## src/rtl/mul8u_sched_pkg.sv

```systemverilog
// Shared types and the round-robin pick helper for the 8x8 multiplier sharing scheduler.
package mul8u_sched_pkg;

  localparam int OPW    = 8;
  localparam int PRW    = 16;
  localparam int MAXREQ = 8;

  typedef logic [OPW-1:0] op_t;
  typedef logic [PRW-1:0] prod_t;

  typedef struct packed {
    logic       found;
    logic [2:0] idx;
  } rr_pick_t;

  // First asserted valid at or after ptr, wrapping modulo nreq (ptr < nreq <= MAXREQ).
  function automatic rr_pick_t rr_pick(input logic [MAXREQ-1:0] valid,
                                       input logic [2:0]        ptr,
                                       input int unsigned       nreq);
    rr_pick_t   r;
    logic [3:0] cand;
    r = '0;
    // Scan from the far end so the candidate closest to ptr is written last.
    for (int k = MAXREQ - 1; k >= 0; k--) begin
      cand = 4'(ptr) + 4'(k);
      if (cand >= 4'(nreq)) cand = cand - 4'(nreq);
      if ((k < int'(nreq)) && valid[cand[2:0]]) begin
        r.found = 1'b1;
        r.idx   = cand[2:0];
      end
    end
    return r;
  endfunction

endpackage

```

## src/rtl/mul8u_rr_arb.sv

```systemverilog
// Round-robin grant over NREQ requesters; the pointer moves past the winner only on accept.
module mul8u_rr_arb
  import mul8u_sched_pkg::*;
#(
  parameter int NREQ = 4,
  parameter int IDW  = 2
) (
  input  logic            clk,
  input  logic            rst_n,
  input  logic [NREQ-1:0] req_valid,
  input  logic            s1_adv,
  output logic [NREQ-1:0] req_ready,
  output logic            accept,
  output logic [IDW-1:0]  grant_id
);

  if (IDW != $clog2(NREQ)) begin : g_bad_idw
    $error("IDW must equal clog2(NREQ)");
  end

  logic [IDW-1:0] rr_ptr_q, rr_ptr_d;
  rr_pick_t       pick;

  always_comb begin
    pick      = rr_pick(8'(req_valid), 3'(rr_ptr_q), NREQ);
    grant_id  = IDW'(pick.idx);
    accept    = pick.found & s1_adv;
    req_ready = '0;
    if (accept) req_ready[grant_id] = 1'b1;
    rr_ptr_d = rr_ptr_q;
    if (accept) rr_ptr_d = (grant_id == IDW'(NREQ - 1)) ? '0 : grant_id + 1'b1;
  end

  always_ff @(posedge clk or negedge rst_n) begin
    if (!rst_n) rr_ptr_q <= '0;
    else        rr_ptr_q <= rr_ptr_d;
  end

endmodule

```

## src/rtl/mul8u_share_sched.sv

```systemverilog
// Time-shares one external combinational 8x8 multiplier among NREQ requesters with ID-tagged results.
// Optional error monitor (exact vs. core product) enabled by MUL8U_SCHED_ERRMON_EN.
module mul8u_share_sched
  import mul8u_sched_pkg::*;
#(
  parameter int NREQ = 4,
  parameter int IDW  = 2
) (
  input  logic                clk,
  input  logic                rst_n,
  input  logic [NREQ-1:0]     req_valid,
  output logic [NREQ-1:0]     req_ready,
  input  logic [NREQ*OPW-1:0] req_a,
  input  logic [NREQ*OPW-1:0] req_b,
  output logic [OPW-1:0]      mul_a,
  output logic [OPW-1:0]      mul_b,
  input  logic [PRW-1:0]      mul_o,
  output logic                res_valid,
  input  logic                res_ready,
  output logic [PRW-1:0]      res_data,
  output logic [IDW-1:0]      res_id,
  output logic                busy
`ifdef MUL8U_SCHED_ERRMON_EN
  ,
  output logic [PRW-1:0]      err_abs,
  output logic [31:0]         err_acc,
  output logic [31:0]         err_cnt
`endif
);

  logic           s1_valid_q, s1_valid_d;
  op_t            s1_a_q, s1_a_d, s1_b_q, s1_b_d;
  logic [IDW-1:0] s1_id_q, s1_id_d;
  logic           res_valid_q, res_valid_d;
  prod_t          res_data_q, res_data_d;
  logic [IDW-1:0] res_id_q, res_id_d;

  logic           s2_adv, s1_adv, accept;
  logic [IDW-1:0] grant_id;

  assign s2_adv = !res_valid_q | res_ready;
  assign s1_adv = !s1_valid_q | s2_adv;

  mul8u_rr_arb #(.NREQ(NREQ), .IDW(IDW)) u_arb (
    .clk       (clk),
    .rst_n     (rst_n),
    .req_valid (req_valid),
    .s1_adv    (s1_adv),
    .req_ready (req_ready),
    .accept    (accept),
    .grant_id  (grant_id)
  );

  always_comb begin
    s1_valid_d = s1_valid_q;
    s1_a_d     = s1_a_q;
    s1_b_d     = s1_b_q;
    s1_id_d    = s1_id_q;
    if (s1_adv) s1_valid_d = accept;
    if (accept) begin
      s1_a_d  = req_a[grant_id*OPW +: OPW];
      s1_b_d  = req_b[grant_id*OPW +: OPW];
      s1_id_d = grant_id;
    end
  end

  always_comb begin
    res_valid_d = res_valid_q;
    res_data_d  = res_data_q;
    res_id_d    = res_id_q;
    if (s2_adv) res_valid_d = s1_valid_q;
    if (s2_adv && s1_valid_q) begin
      res_data_d = mul_o;
      res_id_d   = s1_id_q;
    end
  end

  always_ff @(posedge clk or negedge rst_n) begin
    if (!rst_n) begin
      s1_valid_q  <= 1'b0;
      s1_a_q      <= '0;
      s1_b_q      <= '0;
      s1_id_q     <= '0;
      res_valid_q <= 1'b0;
      res_data_q  <= '0;
      res_id_q    <= '0;
    end else begin
      s1_valid_q  <= s1_valid_d;
      s1_a_q      <= s1_a_d;
      s1_b_q      <= s1_b_d;
      s1_id_q     <= s1_id_d;
      res_valid_q <= res_valid_d;
      res_data_q  <= res_data_d;
      res_id_q    <= res_id_d;
    end
  end

  assign mul_a     = s1_a_q;
  assign mul_b     = s1_b_q;
  assign res_valid = res_valid_q;
  assign res_data  = res_data_q;
  assign res_id    = res_id_q;
  assign busy      = s1_valid_q | res_valid_q;

`ifdef MUL8U_SCHED_ERRMON_EN
  prod_t       exact, err_abs_q, err_abs_d;
  logic [31:0] err_acc_q, err_acc_d, err_cnt_q, err_cnt_d;
  logic [32:0] acc_sum;

  always_comb begin
    exact     = PRW'(s1_a_q) * PRW'(s1_b_q);
    err_abs_d = err_abs_q;
    if (s2_adv && s1_valid_q)
      err_abs_d = (exact >= mul_o) ? exact - mul_o : mul_o - exact;
    acc_sum   = 33'(err_acc_q) + 33'(err_abs_q);
    err_acc_d = err_acc_q;
    err_cnt_d = err_cnt_q;
    // Accumulate only what the consumer actually takes.
    if (res_valid_q && res_ready) begin
      err_acc_d = acc_sum[32] ? '1 : acc_sum[31:0];
      if (err_abs_q != '0) err_cnt_d = err_cnt_q + 32'd1;
    end
  end

  always_ff @(posedge clk or negedge rst_n) begin
    if (!rst_n) begin
      err_abs_q <= '0;
      err_acc_q <= '0;
      err_cnt_q <= '0;
    end else begin
      err_abs_q <= err_abs_d;
      err_acc_q <= err_acc_d;
      err_cnt_q <= err_cnt_d;
    end
  end

  assign err_abs = err_abs_q;
  assign err_acc = err_acc_q;
  assign err_cnt = err_cnt_q;
`endif

endmodule

```

## config.mk

```make
export PLATFORM = ihp-sg13g2
export DESIGN_NAME = mul8u_share_sched
export DESIGN_NICKNAME = d
export VERILOG_FILES = /design/src/rtl/mul8u_sched_pkg.sv /design/src/rtl/mul8u_rr_arb.sv /design/src/rtl/mul8u_share_sched.sv
export SDC_FILE = /design/constraint.sdc
export NUM_CORES = 1
export LEC_CHECK = 0
export BUFFER_PORTS_ARGS = -buffer_cell sg13g2_buf_2
export CAP_MARGIN = 20
export CORE_MARGIN = 24
export CORE_UTILIZATION = 35
export DETAILED_ROUTE_END_ITERATION = 8
export PLACE_DENSITY = 0.62
export SYNTH_ARGS = -nofsm -noshare
export SYNTH_HDL_FRONTEND = slang
export SYNTH_SLANG_ARGS = --single-unit
```

## constraint.sdc

```tcl
create_clock -name clk -period 1.39 [get_ports clk]
set_clock_uncertainty 0.1 [all_clocks]
set_input_delay 0.278 -clock clk [delete_from_list [all_inputs] [get_ports clk]]
set_output_delay 0.278 -clock clk [all_outputs]
set_load 0.005 [all_outputs]
```

==> impl_metrics.ini, run 1 <==
[sta]
setup_violations = 2
slew_violations = 0
hold_violations = 0
drv_fanout = 0
tns_ns = -0.01722
fin_crit_ns = 1.403
tightest_slew_ns = 0.2784
relSlewSlack_pct = 88.90
fmax_mhz = 712.9
whs_ns = 0.1542
rsz0062_at_grt = yes
fin_crit_sh_pct = 100.9
layout_setup_ws_ns = -0.01276

[setup_path]
reg2reg_slack_ns = 0.03
arrival_ns = 1.02
worstSetupPathType = flop to primary output
timing.rr.start = u_arb.rr_ptr_q[0]
worst-path-max-fanout = 5
crit_path_frequent_cell = buf_2
worst_setup_path_end_kind = primary output
required_ns = 1.01
slowest_stage = dfrbpq_2
crit_path_cell_trace = a21oi_2, o21ai_1, a21o_1, buf_2, nor3_2, buf_2
cp_top_family = compound AO/OA/AOI/OAI gates
critPathMaxStageDelay_ns = 0.21
crit_path_start_kind = flop
worst-path-stages = 6
worstReg2RegEnd = mul_a[4]
reg2regPathDepth = 8
crit_buf_inv = 2
setup.worst_path.start = u_arb.rr_ptr_q[1]
endpoint = req_ready[3]

[cells_and_area]
syn_to_final_growth_pct = 41.05
drive_above_1_share_pct = 55.36
multi_input_area_um2 = 1564
seqCellArea_um2 = 1963
fill_cells = 543
nets = 378
design_area_um2 = 5218
n_antenna_cell = 0

[logic_synthesis]
syn-cell-area_um2 = 3700
yosys-top-cells-area = dfrbpq_1, mux2_1, mux4_1, buf_8, buf_16
syn_inst = 135
synth_ff_type = dfrbpq_1
synth_top_area_share_pct = 52.97
ys_ff_latch = 40
ys_top_cells_by_count = dfrbpq_1, mux2_1, mux4_1
yosysWarnings = 1
post-synth-top-area-cell = dfrbpq_1
ys_seq_area_share_pct = 52.97
syn_nets = 222
synth_most_common_cell = dfrbpq_1
synthDistinctLibCells = 22
synth.avg_cell_area_um2 = 27.40

[clocking]
clk_latency_ns = 0.22
clockBufferDepth = 2
cts_hold_buf = 0
cts_htree_levels = 3
numCtsBuffers = 9
clkTransAtPathRegs_ns = 0.04
root_buffer = buf_4
cts.sinks = 40
cts_tree = done

[placement]
post_dp_cell_area_um2 = 4959
io_buffers = 126
gp_congestion = 0.6357
pre_cts_slack_ns = -0.02211
dp_hpwl_um = 8192

[grt]
antenna_found_initial = 0
grt_max_degree = 9
grt_pass1_vias = 1898
grt_usage_pct = 5.748
grt_pass1_wl_um = 13820
overflow = 0

[status]
status = finished with violations
violations = setup timing

[route]
drc = 0
wirelength_um = 9641
drtAntennaViolNets = 0
wl_per_cell_um = 33.36
drtIter0Drc = 64
viasPerCell = 5.502
vias = 1590
dr.pass1.iters = 4

[power]
seqPwrFrac_pct = 52.7
leakage_nw = 349.7
p_sw_share_pct = 21.05
p_per_area_nw_per_um2 = 767.5
total_power_mw = 4.005
p_clk_share_pct = 12.1
vdd_drop_max_uv = 4963
comb_power_share_pct = 35.2
internal_power_mw = 3.161
power.switching_mw = 0.8432

[die]
initial_core_util_pct = 36.65
fp-row-count = 26
die_area_um2 = 22740
dieHeight_um = 150.8
die_w_um = 150.8
num_tap_cells = 0
core_um2 = 10100
pin_count = 127

[hold_path]
worstHoldPathCells = 2
hold_path_class = input pin to flop
hold_start = mul_o[10]

[flow_run]
max_cap_violations = 0
[metal layers]
| layer | track usage [%] | vias to the layer above | routed length (um) |
|---|---|---|---|
| Metal1 | - | 866 | - |
| Metal2 | 11.39 | 720 | 4028 |
| Metal3 | 11.50 | 4 | 5591 |
| Metal4 | 0 | 0 | 21 |
| Metal5 | 0 | - | 0 |
[worst register-to-register path: stages (launching register included)]
cell and delay, ns:
dfrbpq_2 0.20, inv_4 0.03, a221oi_1 0.06, o21ai_1 0.15, buf_8 0.12, buf_1 0.13, buf_16 0.11, mux4_1 0.23
mux2_1 0.12
[state kept, by name, summed over array words and instances (netlist names)]
register and cells:
mul_a 8, mul_b 8, res_data 16, res_id 2, res_valid 1, s1_id_q 2, s1_valid_q 1, u_arb.rr_ptr_q 2
[worst min path at each step]
stage,to
3_5_place_dp,s1_id_q[1]
6_report,res_data[10]
2_1_floorplan,s1_id_q[1]
5_1_grt,res_data[10]
4_1_cts,res_data[10]
3_3_place_gp,s1_id_q[1]
[through the flow]
stage / util (%) / cells
2_1_floorplan: - / 135
3_3_place_gp: 49.12 / 273
3_5_place_dp: 49.12 / 273
4_1_cts: 51.38 / 290
5_1_grt: 51.69 / 289
6_report: 51.69 / 289
[power by group through the flow]
| stage | registers [mW] | clock network, mW | logic, mW |
|---|---|---|---|
| 2_1_floorplan | 2.11 | 0 | 0.834 |
| 3_3_place_gp | 2.12 | 0 | 1.34 |
| 3_5_place_dp | 2.12 | 0 | 1.35 |
| 4_1_cts | 2.12 | 0.503 | 1.39 |
| 5_1_grt | 2.15 | 0.549 | 1.52 |
| 6_report | 2.11 | 0.486 | 1.41 |
[area by class of cell]
type	count	area share, %
clock buffer	9	2.503
inverter	5	0.8345
multi-input combinational	80	29.97
sequential	40	37.62
timing repair buffer	155	29.07
[cell usage in the layout, fill, tap and decap left out]
cell type / count
buf_2: 129
dfrbpq_1: 38
mux2_1: 34
mux4_1: 16
buf_1: 16
buf_4: 12
buf_8: 6
nor3_2: 5
o21ai_1: 4
nand2b_1: 4
nand2_1: 4
inv_4: 3
a21oi_2: 2
inv_1: 2
a21oi_1: 2
or2_1: 2
a221oi_1: 2
a21o_1: 2
dfrbpq_2: 2
nand3b_1: 1
xnor2_1: 1
nor2_1: 1
buf_16: 1
[timing repair]
action                                  4_1_cts  5_1_grt
endpoints found under the hold margin         0        0
pin swaps                                     7        8
endpoints found under the setup margin        4       17
setup buffers                                 8        0
gates resized for setup                       7        8
[cells by family (layout without fill, tap and decap cells)]
kind of cell	count (synthesis)	after routing	share of synthesized area, %
mux	50	50	33.15
flops	40	40	52.97
simple gates	17	17	4.218
buf+inv	15	169	5.542
compound gates	12	12	3.727
xor+xnor	1	1	0.3923
Power figures use the tool's default switching activity.
==> run 2: changes to the inputs <==
==> constraint.sdc (replaced) <==
create_clock -name clk -period 1.39 [get_ports clk]
set_clock_uncertainty 0.1 [all_clocks]
set_input_delay 0.0695 -clock clk [delete_from_list [all_inputs] [get_ports clk]]
set_output_delay 0.0695 -clock clk [all_outputs]
set_load 0.005 [all_outputs]
==> impl_metrics.ini, run 2 (synthesis gave the netlist of run 1 again) <==
[die]
core_um2 = 10100
pin_count = 127
num_tap_cells = 0
die_area_um2 = 22740
fp-row-count = 26
die_w_um = 150.8
dieHeight_um = 150.8
initial_core_util_pct = 36.65

[route]
drtIter0Drc = 69
vias = 1618
highest_layer = Metal4
wl_metal4_um = 76
drtAntennaViolNets = 0
wl_metal3_um = 5404
viasPerCell = 5.322
wirelength_um = 9762
wl_per_cell_um = 32.11
wl_metal2_um = 4281
drc = 0
dr.pass1.iters = 4

[clocking]
numCtsBuffers = 9
cts_htree_levels = 3
cts_tree = done
clockBufferDepth = 2
clkTransAtPathRegs_ns = 0.04
cts.sinks = 40
root_buffer = buf_4
clk_latency_ns = 0.22

[setup_path]
worst-path-max-fanout = 5
reg2regPathDepth = 7
crit_path_start_kind = flop
crit_path_frequent_cell = buf_2
reg2reg_slack_ns = 0.11
slowest_stage = dfrbpq_2
critPathMaxStageDelay_ns = 0.20
worstSetupPathType = flop to primary output
arrival_ns = 1.12
worstReg2RegEnd = mul_b[3]
crit_path_cell_trace = inv_4, a221oi_1, o21ai_1, buf_4, buf_2, nor3_1, buf_2
cp_top_family = buffers and inverters
required_ns = 1.22
timing.rr.start = u_arb.rr_ptr_q[0]
crit_buf_inv = 4
worst_setup_path_end_kind = primary output

[cells_and_area]
mostFrequentLayoutCell = buf_2
nets = 393
layout_common_cells = buf_2, dfrbpq_1, mux2_1, dlygate4sd3_1, mux4_1
syn_to_final_growth_pct = 46.49
n_antenna_cell = 0
largest_reg_flops = 16
fill_cells = 535
drive_above_1_share_pct = 51.32

[hold_path]
hold_start = req_b[13]
worstHoldPathCells = 3
min_to = mul_b[5]
hold_path_class = input pin to flop

[sta]
slew_violations = 0
fin_crit_ns = 1.287
fmax_mhz = 777.2
tns_ns = 0
setup_violations = 0
tightest_slew_ns = 0.2575
relSlewSlack_pct = 89.73
layout_setup_ws_ns = 0.1034
hold_violations = 0
rsz0062_at_grt = no
fin_crit_sh_pct = 92.56
drv_fanout = 0

[placement]
io_buffers = 126
dp_hpwl_um = 7942
pre_cts_slack_ns = 0.1228
gp_congestion = 0.6014

[power]
leakage_nw = 338.9
p_per_area_nw_per_um2 = 724.2
vdd_drop_max_uv = 8199

[status]
status = complete, no violations

[grt]
overflow = 0
grt_max_degree = 9
antenna_found_initial = 0
grt_pass1_wl_um = 13730
grt_usage_pct = 5.837
grt_pass1_vias = 1857

[flow_run]
max_cap_violations = 0
run 2: cell count changes in the layout (fill, tap and decap cells not counted), sizes merged:
cell         previous run  this run
dlygate4sd3             0        20
buf                   164       159
run 2: area by class of cell:
class | instances | area [um2] | share of cell area [%]
Multi-Input combinational cell | 80 | 1540 | 28.42
Timing Repair Buffer | 170 | 1747 | 32.24
Inverter | 5 | 38.10 | 0.7030
Sequential cell | 40 | 1963 | 36.22
Clock buffer | 9 | 130.6 | 2.410
run 2: metrics by stage:
step	util (%)	hold slack, ns	std cells	instance area [um2]	total power [mW]
final	53.68	0.08488	304	5420	3.925
after global routing	53.68	0.06744	304	5420	4.128
after CTS	53.38	0.07608	301	5389	3.944
after detailed placement	48.63	0.1669	271	4910	3.403
after global placement	48.63	0.1693	271	4910	3.401
after floorplan	-	0.06651	135	3700	2.943
run 2: how the worst max path moves through the flow:
stage,end,depth (start not counted),slack [ns],start
after global routing,req_ready[0],7,0.007,u_arb.rr_ptr_q[0]
final,req_ready[1],7,0.10,u_arb.rr_ptr_q[0]
after detailed placement,mul_b[5],6,0.12,u_arb.rr_ptr_q[1]
after global placement,mul_a[3],6,0.12,u_arb.rr_ptr_q[0]
after floorplan,mul_a[2],6,0.22,u_arb.rr_ptr_q[1]
after CTS,req_ready[1],8,0.004,u_arb.rr_ptr_q[0]
run 2: repair_timing:
action / 4_1_cts / 5_1_grt
hold buffers: 20 / 0
pin swaps: 2 / 2
resized for setup: 2 / 3
hold endpoints to repair: 20 / 0
setup endpoints to repair: 4 / 12
setup buffers: 1 / 4
gates cloned: 0 / 0
run 2: worst reg2reg max path, stage delays in order (launching register included):
cell and delay [ns]:
dfrbpq_2 0.20, inv_4 0.03, a221oi_1 0.08, o21ai_1 0.16, buf_4 0.15, buf_8 0.10
mux4_1 0.23, mux2_1 0.11
run 2: power breakdown:
group          internal [mW]  switching, mW
sequential              1.99          0.117
clock                  0.237          0.243
combinational          0.882          0.454
total                   3.11          0.814
run 2: routing by layer:
| layer | GRT usage [%] | vias to the layer above |
|---|---|---|
| Metal1 | - | 892 |
| Metal2 | 12.48 | 707 |
| Metal3 | 10.98 | 19 |
| Metal4 | 0 | 0 |
| Metal5 | 0 | - |
==> run 3: changes to the inputs <==
Settings changed: RECOVER_POWER from default to 50.
==> impl_metrics.ini, run 3 (synthesis gave the netlist of run 1 again) <==
[power]
vdd_drop_max_uv = 8188
p_per_area_nw_per_um2 = 722.5
leakage_nw = 337.7

[grt]
overflow = 0
grt_pass1_wl_um = 13730
grt_max_degree = 9
grt_usage_pct = 5.837
antenna_found_initial = 0
grt_pass1_vias = 1857

[sta]
rsz0062_at_grt = no
fin_crit_sh_pct = 92.55
tns_ns = 0
hold_violations = 0
drv_fanout = 0
setup_violations = 0
fmax_mhz = 777.3
slew_violations = 0
fin_crit_ns = 1.286
tightest_slew_ns = 0.2569
relSlewSlack_pct = 89.76

[die]
die_area_um2 = 22740
dieHeight_um = 150.8
core_um2 = 10100
pin_count = 127
die_w_um = 150.8
num_tap_cells = 0
initial_core_util_pct = 36.65
fp-row-count = 26

[cells_and_area]
fill_cells = 558
design_area_um2 = 5349
drive_above_1_share_pct = 38.49
multi_input_area_um2 = 1540
largest_reg_flops = 16
n_antenna_cell = 0
nets = 393
seqCellArea_um2 = 1963
syn_to_final_growth_pct = 44.58
mostFrequentLayoutCell = buf_2
layout_common_cells = buf_2, buf_1, dfrbpq_1, mux2_1, dlygate4sd3_1

[route]
drtIter0Drc = 71
drtAntennaViolNets = 0
wirelength_um = 9751
wl_per_cell_um = 32.08
viasPerCell = 5.349
vias = 1626
drc = 0
dr.pass1.iters = 4

[setup_path]
cp_top_family = buffers and inverters
worst-path-max-fanout = 5
reg2reg_slack_ns = 0.11
worstSetupPathType = flop to primary output
required_ns = 1.22
setup.worst_path.start = u_arb.rr_ptr_q[0]
timing.rr.start = u_arb.rr_ptr_q[0]
crit_path_cell_trace = inv_4, a221oi_1, o21ai_1, buf_4, buf_2, nor3_1, buf_2
worst_setup_path_end_kind = primary output
crit_path_start_kind = flop
crit_path_frequent_cell = buf_2
slowest_stage = dfrbpq_2
reg2regPathDepth = 7
arrival_ns = 1.12
worstReg2RegEnd = mul_b[3]
crit_buf_inv = 4
critPathMaxStageDelay_ns = 0.20

[clocking]
clk_latency_ns = 0.22
clkTransAtPathRegs_ns = 0.04
clockBufferDepth = 2
numCtsBuffers = 9
cts_htree_levels = 3
cts.sinks = 40
root_buffer = buf_4
cts_tree = done

[placement]
gp_congestion = 0.6014
io_buffers = 126
dp_hpwl_um = 7942
post_dp_cell_area_um2 = 4910

[hold_path]
worstHoldPathCells = 3
min_to = mul_b[5]
hold_start = req_b[13]
hold_path_class = input pin to flop

[flow_run]
max_cap_violations = 0

[status]
status = complete, no violations
## run 3: cell count changes in the layout (fill, tap and decap cells not counted)
cell / before / now
buf_1: 11 / 50
buf_2: 131 / 92
## run 3: worst max path at each step
stage / end / cells after the start
final: req_ready[1] / 7
after CTS: req_ready[1] / 8
after detailed placement: mul_b[5] / 6
after floorplan: mul_a[2] / 6
after global placement: mul_a[3] / 6
after global routing: req_ready[0] / 7
## run 3: report_power, final
part	total, mW	switching (mW)	internal (mW)
Clock	0.479	0.242	0.237
Sequential	2.11	0.114	1.99
Combinational	1.28	0.458	0.822
## run 3: what timing repair did
item,CTS,global route
setup endpoints to repair,4,12
gates resized for setup,2,3
hold endpoints to repair,20,0
setup buffers,1,4
hold buffers,20,0
pin swaps,2,2
## run 3: through the flow
step / hold WS (ns) / setup slack, ns / total power, mW / std cells / util, %
finish: 0.08562 / 0.1036 / 3.865 / 304 / 52.98
global route: 0.06744 / 0.006691 / 4.069 / 304 / 52.98
CTS: 0.07608 / 0.004409 / 3.944 / 301 / 53.38
detailed placement: 0.1669 / 0.1228 / 3.403 / 271 / 48.63
global placement: 0.1693 / 0.1154 / 3.401 / 271 / 48.63
floorplan: 0.06651 / 0.2222 / 2.943 / 135 / -
## run 3: layer usage
metal,wire length [um],vias to the layer above,GRT usage (%)
Metal4,81,0,0
Metal2,4276,716,12.48
Metal1,-,895,-
Metal5,0,-,0
Metal3,5393,15,10.98
## run 3: area by class of cell
| cell class | count | area share, % |
|---|---|---|
| inverter | 5 | 0.7123 |
| multi-input combinational | 80 | 28.80 |
| timing repair buffer | 170 | 31.34 |
| sequential | 40 | 36.70 |
| clock buffer | 9 | 2.442 |
## run 3: worst min-delay path, stage by stage
cell,delay (ns)
buf_2,0.05
mux4_1,0.14
mux2_1,0.09
